--- src/rtl/cpu_load_sequencer.sv ---
// cpu_load_sequencer: loads a program into instruction memory, then flushes, runs, drains and halts the core.
module cpu_load_sequencer #(
    parameter int ADDR_W       = 6,
    parameter int FLUSH_CYCLES = 2,
    parameter int DRAIN_CYCLES = 4,
    parameter int CYC_W        = 16
) (
    input  logic              clk,
    input  logic              Reset,
    input  logic              LoadInstructions,
    input  logic [31:0]       Instruction,
    input  logic [31:0]       fetch_pc,
    output logic              imem_we,
    output logic [ADDR_W-1:0] imem_addr,
    output logic [31:0]       imem_wdata,
    output logic              pc_clear,
    output logic              cpu_run,
    output logic [ADDR_W:0]   prog_len,
    output logic              done,
    output logic              load_overflow,
    output logic [CYC_W-1:0]  run_cycles
);
    typedef enum logic [2:0] {IDLE, LOAD, FLUSH, RUN, DRAIN, DONE} state_t;
    localparam logic [ADDR_W:0] DEPTH = {1'b1, {ADDR_W{1'b0}}};
    state_t state, state_nx;
    logic [ADDR_W:0] wr_ptr;
    logic [3:0] cnt;
    logic restart, wr, past_end, unused_ok;
    logic [ADDR_W:0] ptr;
    // any load request outside LOAD aborts whatever is in progress and restarts at address 0
    assign restart   = LoadInstructions && state != LOAD;
    assign ptr       = restart ? '0 : wr_ptr;
    assign wr        = LoadInstructions && ptr < DEPTH;
    assign past_end  = {1'b0, fetch_pc[ADDR_W+1:2]} >= prog_len || |fetch_pc[31:ADDR_W+2];
    assign unused_ok = &{1'b0, fetch_pc[1:0]};
    always_ff @(posedge clk or posedge Reset) begin
        if (Reset) begin
            state         <= IDLE;
            wr_ptr        <= '0;
            cnt           <= '0;
            imem_we       <= 1'b0;
            imem_addr     <= '0;
            imem_wdata    <= '0;
            prog_len      <= '0;
            load_overflow <= 1'b0;
            run_cycles    <= '0;
        end else begin
            state   <= state_nx;
            imem_we <= wr;
            if (wr) begin
                imem_addr  <= ptr[ADDR_W-1:0];
                imem_wdata <= Instruction;
                wr_ptr     <= ptr + 1'b1;
            end
            cnt <= state == LOAD ? 4'(FLUSH_CYCLES) : state == RUN ? 4'(DRAIN_CYCLES) : cnt - 4'(cnt != 0);
            if (state == LOAD && !LoadInstructions)
                prog_len <= wr_ptr;
            load_overflow <= restart ? 1'b0 : (state == LOAD && LoadInstructions && !wr) ? 1'b1 : load_overflow;
            run_cycles <= restart ? '0 : ((state == RUN || state == DRAIN) && ~&run_cycles) ? run_cycles + 1'b1 : run_cycles;
        end
    end
    always_comb begin
        state_nx = restart ? LOAD :
                   (state == LOAD && !LoadInstructions) ? (wr_ptr == 0 ? IDLE : FLUSH) :
                   (state == FLUSH && cnt == 4'd1) ? RUN :
                   (state == RUN && past_end) ? DRAIN :
                   (state == DRAIN && cnt == 4'd1) ? DONE : state;
    end
    always_comb begin
        pc_clear = state == IDLE || state == LOAD || state == FLUSH;
        cpu_run  = state == RUN || state == DRAIN;
        done     = state == DONE;
    end
endmodule

--- config.mk ---
export PLATFORM = ihp-sg13g2
export DESIGN_NAME = cpu_load_sequencer
export DESIGN_NICKNAME = d
export VERILOG_FILES = /design/src/rtl/cpu_load_sequencer.sv
export SDC_FILE = /design/constraint.sdc
export NUM_CORES = 1
export LEC_CHECK = 0
export BUFFER_PORTS_ARGS = -buffer_cell sg13g2_buf_2
export CORE_UTILIZATION = 51
export DETAILED_ROUTE_END_ITERATION = 16
export PLACE_DENSITY = 0.82
export SETUP_SLACK_MARGIN = 0.3
export SLEW_MARGIN = 20
export SYNTH_ARGS = -nofsm -noshare
export SYNTH_HDL_FRONTEND = slang
export SYNTH_SLANG_ARGS = --single-unit
--- constraint.sdc ---
create_clock -name clk -period 2.1 [get_ports clk]
set_input_delay 0.42 -clock clk [delete_from_list [all_inputs] [get_ports clk]]
set_output_delay 0.42 -clock clk [all_outputs]
set_load 0.02 [all_outputs]
Word level (Yosys, flattened, before mapping)
Index checks and enable logic that the tools add are counted.
{"block": "totals", "ff_bits": 77, "elab_cells": 58, "in_bits": 67, "out_inout_bits": 66}
{"block": "op_classes", "eq_ne": 7, "n_addsub": 3, "n_lt_le_gt_ge": 2, "n_reduce_logical": 24, "muxes": 13}
{"op": "$mux W16", "count": 2}
{"op": "$reduce_or A24 Y1", "count": 1}
{"op": "$add A16 B1 Y16 const B", "count": 1}
{"op": "$reduce_and A16 Y1", "count": 1}
{"op": "$mux W3", "count": 5}
{"op": "$logic_and A1 B1 Y1", "count": 9}
{"op": "$mux W4", "count": 2}
{"op": "$add A7 B1 Y7 const B", "count": 1}
{"op": "$ge A6 B7 Y1", "count": 1}
{"op": "$logic_not A7 Y1", "count": 1}
{"op": "$lt A7 B7 Y1 const B", "count": 1}
{"op": "$mux W7", "count": 1}
{"op": "$eq A3 B2 Y1 const B", "count": 2}
{"op": "$eq A3 B3 Y1 const B", "count": 2}
{"op": "$reduce_bool A5 Y1", "count": 1}
{"op": "$eq A4 B1 Y1 const B", "count": 1}
{"op": "$logic_or A1 B1 Y1", "count": 4}
{"op": "$reduce_bool A2 Y1", "count": 2}
{"op": "$reduce_bool A4 Y1", "count": 1}
{"op": "$sub A4 B1 Y4", "count": 1}
{"op": "$eq A3 B1 Y1 const B", "count": 1}
{"op": "$logic_not A1 Y1", "count": 3}
{"op": "$logic_not A3 Y1", "count": 1}
{"op": "$ne A3 B1 Y1 const B", "count": 1}
{"op": "2 further kinds", "count": 3}

Logic depth before layout (Yosys ltp)
Gate-level depths: netlist (run 1).
{"block": "logic_depth", "depth_word": 9, "depth_mapped": 8, "depth_no_buf": 6}

Worst setup path after synthesis (run 1)
OpenSTA, ideal clock, no wires.
{"block": "synth_path", "kind": "reg2reg", "startpoint": "register run_cycles[6]", "endpoint": "register run_cycles[7]", "setup_ps": 126, "path_stages_with_launch": 6, "path_buffers": 0, "setup_slack_ps": 927, "required_time_ps": 1974, "arrival_time_ps": 1046, "period_less_slack_ps": 1173, "cell_sequence": "dfrbpq_1 nand4_1 nor4_2 nor4_2 a21o_1 a21oi_1"}
{"block": "synth_between", "elab_chain_len": 4, "word_cells_on_any_way": 7, "cone_classes": "add/sub (1); mux (2); reduce/logical (4)"}
{"element": "from (decl)", "line_no": "21", "rtl": "output logic [CYC_W-1:0] run_cycles"}
{"element": "from (signal assigned)", "line_no": "59", "rtl": "run_cycles <= restart ? '0 : ((state == RUN || state == DRAIN) && ~&run_cycles) ? run_cycles + 1'b1 : run_cycl ..."}
{"element": "parallel branches: the longest is 4 deep, another holds $add A16 B1 Y16"}
Parallel ways; which one is timed is not known. The select of a mux whose other input is x is not followed.
A chain may end at the register's enable or synchronous reset.

Worst setup path in the final report (run 1)
{"block": "layout_path", "startpoint": "register state[0]", "endpoint": "output cpu_run"}
{"block": "layout_between", "elab_chain_len": 2, "word_cells_on_any_way": 3, "cone_classes": "eq/ne (2); reduce/logical (1)"}
{"element": "from (decl)", "line_no": "25", "rtl": "state_t state, state_nx;"}
{"element": "from (signal assigned)", "line_no": "48", "rtl": "state <= state_nx;"}
{"element": "$eq A3 B2 Y1 or $eq A3 B3 Y1 (tied branches)", "line_no": "71", "rtl": "cpu_run = state == RUN || state == DRAIN;"}
{"element": "$logic_or A1 B1 Y1 *", "line_no": "71"}
{"element": "to (decl)", "line_no": "17", "rtl": "output logic cpu_run,"}
Mark *: on every way between the ends. The rest lies on a longest branch, timed or not.

==> results.toml, run 1 <==
[outcome]
status = "finished, violations left"
violations = "fanout limit"

[sta]
finalSetupTns_ns = 0
worstMarginPinSlew_ns = 0.4719
final.hold.worst_slack_ns = 0.2810
drv_slew = 0
drv_fanout = 1
finalCritPeriodShare = 0.8098
slew_headroom = 0.8118
rsz0062_at_grt = "no"
fmax_ghz = 0.5880
setup_violations = 0
hold_viol = 0
min_period_ns = 1.701
finalClockSkew_ns = 0.006524

[place]
place_congestion = 0.5076
hpwl_um = 11080
io_buffers = 130

[setup_path]
critPathLaunchType = "flop"
cp_data_arrival_time_ns = 1.28
regToRegStartpoint = "state[0]"
cp_max_fo = 8
required_ns = 1.68
end_kind = "output port"
cp_slowest_cell = "dfrbpq_1"
critPathLaunch = "state[0]"
crit_chain = "nor2b_2 > buf_1 > a22oi_1 > inv_2 > buf_2"
cp_top_family = "buffers and inverters"
critPathKind = "reg2out"
critical_path_buf_inv_count = 3
max_stage_delay_ns = 0.23

[finish]
syn_to_final_growth_pct = 25.68
seqCellArea_mm2 = 0.003772
final_nets = 561
antenna_cells = 0
multi_input_area_mm2 = 0.002466
num-fill-cells = 591
final_layout_size_suffix_gt1_frac = 0.3253

[routing]
initialDrtViolationCount = 205
wl_um = 13760
wire_per_inst_um = 27.79
drcViolationCount = 0
via_count = 2978
wl_metal2_um = 7528
viasPerCell = 6.016
drtPass1Iterations = 4
metal3_length_um = 5840
wl_metal4_um = 387
detail-route-antenna-nets = 0

[worst_hold_path]
hold_path.startpoint = "Instruction[18]"
hold_path.class = "in2reg"

[die]
fp-row-count = 29
tap_cells = 0
dieArea_mm2 = 0.02191
pin_count = 133
chipHeight_um = 148.0
die_x_um = 148.0
core_mm2 = 0.01231
initial_core_util = 0.5290

[power_and_ir_drop]
p_leak_uw = 0.3121
ir_worst_vdd_mv = 4.138
powerDensity_mw_per_mm2 = 471.4

[clock_network]
cts_tree = "built"
postCtsHoldBufs = 0
cts_root_buf = "buf_4"
clk_pin_slew_ns = 0.03
cts_made_buffers = 17
cts_resized = 0
clock-sinks = 77
cts_setup_buffers = 0
htree_levels = 4
clock_latency_ns = 0.33
cts_buffer_depth = 2

[yosys]
syn_avg_cell_area_um2 = 20.04
syn_inst = 325
ys_types = 33
synth_area_mm2 = 0.006514
synth_warnings = 1
ys_seq_area_frac = 0.5791
ys_ff_latch = 77
synth_nets = 392

[flow_run]
maxCapViolations = 0

[global_route]
antenna_found_initial = 0
grt_first_pass_wirelength_um = 21330
grt_max_degree = 17
grt_pass1_vias = 3151
grt_overflow_total = 0
grtUsageTotal = 0.08628
[layout by cell type, fill, tap and decap left out, types with 8 or more instances in the layout]
| cell | count |
|---|---|
| buf_1 | 28 |
| a21oi_1 | 15 |
| nor3_1 | 14 |
| buf_2 | 132 |
| nor4_1 | 10 |
| nand3_1 | 10 |
| o21ai_1 | 15 |
| mux2_1 | 38 |
| nand2_1 | 19 |
| nand2b_1 | 11 |
| buf_8 | 16 |
| a22oi_1 | 8 |
| nor2_1 | 21 |
| inv_1 | 26 |
| dfrbpq_1 | 77 |
[layout make-up]
cell class / instances / area share
repair buffers: 160 / 0.1711
clock buffers: 17 / 0.04787
inverters: 25 / 0.01707
multi-input cells: 213 / 0.3012
flip-flops and latches: 77 / 0.4608
clock inverters: 3 / 0.001995
[worst paths after layout]
kind | slack (ns) | end | depth (start not counted)
max | 0.40 | cpu_run | 5
min | 0.28 | imem_wdata[18] | 2
max reg2reg | 0.49 | run_cycles[7] | 8
min reg2reg | 0.31 | load_overflow | 2
max in group asynchronous | 1.24 | imem_wdata[3] | 4
min in group asynchronous | 0.34 | imem_wdata[9] | 2
[routing by layer]
layer	track usage	vias to the layer above	part of all wire
Metal1	-	1550	-
Metal2	0.2217	1363	0.55
Metal3	0.1329	65	0.42
Metal4	0.0008423	0	0.028
Metal5	0	-	0
[synth_stat cells]
library cell | n | area (um2)
nor2_1 | 21 | 152.4
nor2b_1 | 3 | 27.22
nor3_1 | 14 | 127.0
mux2_1 | 38 | 689.5
o21ai_1 | 15 | 136.1
nor4_2 | 5 | 108.9
nand3_1 | 10 | 90.72
nand2_1 | 19 | 137.9
nor2b_2 | 1 | 12.70
a21o_1 | 4 | 50.80
nor4_1 | 10 | 108.9
a21oi_1 | 15 | 136.1
nand2b_1 | 11 | 99.79
nor2_2 | 3 | 32.66
a21oi_2 | 1 | 14.52
or2_1 | 2 | 18.14
buf_8 | 3 | 70.76
inv_1 | 24 | 130.6
buf_4 | 2 | 29.03
inv_2 | 1 | 7.258
a22oi_1 | 8 | 86.79
nand4_1 | 7 | 76.20
buf_2 | 1 | 9.072
or3_1 | 2 | 25.40
and2_1 | 2 | 18.14
xnor2_1 | 7 | 101.6
and3_1 | 1 | 12.70
xor2_1 | 5 | 72.58
buf_1 | 4 | 29.03
dfrbpq_1 | 77 | 3772
and4_1 | 5 | 72.58
nand3b_1 | 1 | 12.70
a221oi_1 | 3 | 43.55
[state kept, by name (all words and copies together), names as in the netlist]
signal,cells
imem_we,1
state,3
cnt,4
wr_ptr,7
imem_wdata,32
load_overflow,1
prog_len,7
run_cycles,16
imem_addr,6
[report_power, final]
| group | switching (uW) | internal [uW] | total, uW |
|---|---|---|---|
| sequential | 106 | 2210 | 2320 |
| clock | 375 | 578 | 953 |
| combinational | 314 | 272 | 586 |
| total | 796 | 3060 | 3860 |
[stage by stage]
stage	utilization	setup slack, ns	instance area (um2)	total power [uW]	std cells
after floorplan	-	0.8025	6516	2685	325
after global placement	0.6306	0.4530	7764	2896	473
after global routing	0.6649	0.3049	8187	4013	495
after CTS	0.6637	0.3157	8172	3879	493
after detailed placement	0.6306	0.4277	7764	2924	473
final	0.6649	0.3994	8187	3859	495
[cells by family (layout without fill, tap and decap cells)]
group	Yosys count	after routing	share of synthesized area
and+or+nand+nor	117	117	0.1741
DFF	77	77	0.5791
AOI/OAI and AO/OA	46	46	0.07182
muxes	38	38	0.1059
buffers and inverters	35	205	0.04234
xor gates and xnor gates	12	12	0.02674
Power figures use the tool's default switching activity.
==> run 2, diff against run 1 <==
--- a/config.mk
+++ b/config.mk
@@ -5,10 +5,11 @@
 export SDC_FILE = /design/constraint.sdc
 export NUM_CORES = 1
 export LEC_CHECK = 0
+export ABC_AREA = 1
 export BUFFER_PORTS_ARGS = -buffer_cell sg13g2_buf_2
-export CORE_UTILIZATION = 51
+export CORE_UTILIZATION = 46
 export DETAILED_ROUTE_END_ITERATION = 16
-export PLACE_DENSITY = 0.82
+export PLACE_DENSITY = 0.78
 export SETUP_SLACK_MARGIN = 0.3
 export SLEW_MARGIN = 20
 export SYNTH_ARGS = -nofsm -noshare
==> constraint.sdc (replaced) <==
create_clock -name clk -period 1.55 [get_ports clk]
set_input_delay 0.31 -clock clk [delete_from_list [all_inputs] [get_ports clk]]
set_output_delay 0.31 -clock clk [all_outputs]
set_load 0.02 [all_outputs]
==> results.toml, run 2 <==
[finish]
regMostFlops = "imem_wdata"
final_layout_size_suffix_gt1_frac = 0.3686
largest_reg_flops = 32
final_nets = 652
top_regs = "imem_wdata x32, run_cycles x16"
design_area_mm2 = 0.008863
mostFrequentLayoutCell = "buf_2"
syn_to_final_growth_pct = 36.99
antenna_cells = 0
final_util = 0.6406
final_cell_mix = "buf_2, dfrbpq_1, buf_1"

[die]
tap_cells = 0
initial_core_util = 0.4676
dieArea_mm2 = 0.02359
chipHeight_um = 153.6
die_x_um = 153.6
core_mm2 = 0.01384
fp-row-count = 31
pin_count = 133

[sta]
drv_fanout = 1
final.hold.worst_slack_ns = 0.1743
finalCritPeriodShare = 1.007
hold_viol = 0
rsz0062_at_grt = "yes"
finalClockSkew_ns = 0.003887
drv_slew = 0
setup_violations = 1
fmax_ghz = 0.6406
worstMarginPinSlew_ns = 0.2424
slew_headroom = 0.9033
min_period_ns = 1.561
setup_slack_ns = -0.01107

[global_route]
grt_max_degree = 17
grtUsageTotal = 0.07788
antenna_found_initial = 0
grt_overflow_total = 0
grt_first_pass_wirelength_um = 21100
grt_pass1_vias = 3382

[routing]
wire_per_inst_um = 24.12
wl_um = 14140
via_count = 3276
drcViolationCount = 0
wl_metal4_um = 392
detail-route-antenna-nets = 0
viasPerCell = 5.590
initialDrtViolationCount = 188
wl_metal2_um = 7826
dr.max_layer_used = "Metal4"
metal3_length_um = 5915
drtPass1Iterations = 4

[setup_path]
critPathLaunchType = "flop"
cp_top_family = "simple AND/OR/NAND/NOR gates"
max_stage_delay_ns = 0.19
cp_data_arrival_time_ns = 1.77
required_ns = 1.75
worstRegToRegCells = 12
cp_num_cells = 12
r2r_slack_ns = -0.01
cp_max_fo = 3
critPathKind = "reg2reg"
critical_path_buf_inv_count = 2
r2r-end = "run_cycles[1]"
end_kind = "flop"
regToRegStartpoint = "run_cycles[0]"
cp_slowest_cell = "dfrbpq_2"
crit_chain = "nand2_2 > nor3_2 > nand4_1 > nor3_2 > nand3_1 > nor3_2 > nand3_1 > buf_1 > nand2_2 > buf_2 > nand3_1 > nand2_1"

[yosys]
synth_area_mm2 = 0.006470
synth_area_leaders = "dfrbpq_1, mux2_1, nand2_1"
ys_ff_latch = 77
syn_avg_cell_area_um2 = 17.73
synth.largest_area_cell = "dfrbpq_1"
synth_warnings = 1
yosysMostFrequentCell = "dfrbpq_1"
synth_nets = 432
ys_types = 26
synth_top_area_frac = 0.5830
syn_inst = 365
ys_seq_area_frac = 0.5830
synth_commonest_cells = "dfrbpq_1, inv_1, nand2_1"
synthFlopType = "dfrbpq_1"

[place]
hpwl_um = 10740
io_buffers = 130
place_congestion = 0.5787
dpl_cell_area_mm2 = 0.007943

[clock_network]
cts_tree = "built"
clk_pin_slew_ns = 0.03
clock-sinks = 77
cts_buffer_depth = 2
cts_root_buf = "buf_4"
htree_levels = 4
cts_made_buffers = 17
clock_latency_ns = 0.32

[power_and_ir_drop]
p_leak_uw = 0.3722
finalPower_uw = 5879
powerDensity_mw_per_mm2 = 663.3
ir_worst_vdd_mv = 12.91

[outcome]
status = "finished, violations left"
violations = "fanout limit, setup timing"

[worst_hold_path]
hold_path.startpoint = "Instruction[28]"
min_path_cells = 2
hold_path.class = "in2reg"
min_to = "imem_wdata[28]"

[flow_run]
maxCapViolations = 0
==> run 2: what timing repair did <==
item	CTS	global route
gates resized for setup	29	25
endpoints found under the setup margin	63	59
pin swaps	10	11
hold buffers	0	0
setup buffers	17	22
==> run 2: kinds of logic (layout without fill, tap and decap cells) <==
group,Yosys count,after routing,share of synthesized area
compound gates,46,46,0.06699
xor+xnor,5,5,0.01122
buf+inv,62,283,0.06113
flops,77,77,0.5830
mux,32,32,0.08974
simple gates,143,143,0.1879
==> run 2: stage by stage <==
stage               std cells   TNS, ns  setup WS [ns]
floorplan                 365         0        0.01943
global placement          527         0        0.08018
finish                    586  -0.01107       -0.01107
CTS                       564         0        0.04270
detailed placement        527         0        0.03074
global route              586    -1.100        -0.1330
==> run 2: worst max-delay path by stage <==
stage,start,to,slack [ns]
floorplan,run_cycles[0],run_cycles[7],0.02
global placement,run_cycles[0],run_cycles[3],0.08
detailed placement,run_cycles[0],run_cycles[13],0.03
CTS,state[0],cpu_run,0.04
global route,run_cycles[2],run_cycles[1],-0.13
finish,run_cycles[0],run_cycles[1],-0.01
==> run 2: worst reg2reg max path: stages (launching register included) <==
cell,delay [ns]
dfrbpq_2,0.19
nand2_2,0.06
nor3_2,0.08
nand4_1,0.19
nor3_2,0.13
nand3_1,0.13
nor3_2,0.10
nand3_1,0.13
buf_1,0.11
nand2_2,0.06
buf_2,0.10
nand3_1,0.10
nand2_1,0.06
==> run 2: cell type report <==
cell class              instances  area (um2)
clock buffers                  17       391.9
clock inverters                 3       16.33
repair buffers                213        1974
flip-flops and latches         77        3785
fillers                       687        4973
multi-input cells             226        2395
inverters                      50       301.2
==> run 2: power by group <==
| group | total (uW) | switching, uW | internal (uW) |
|---|---|---|---|
| sequential | 3200 | 131 | 3060 |
| combinational | 1400 | 776 | 622 |
| clock | 1280 | 503 | 781 |
==> run 2: per-layer routing <==
layer	global-route usage	vias to the layer above
Metal3	0.1223	71
Metal5	0	-
Metal1	-	1713
Metal2	0.1975	1492
Metal4	0.0007776	0
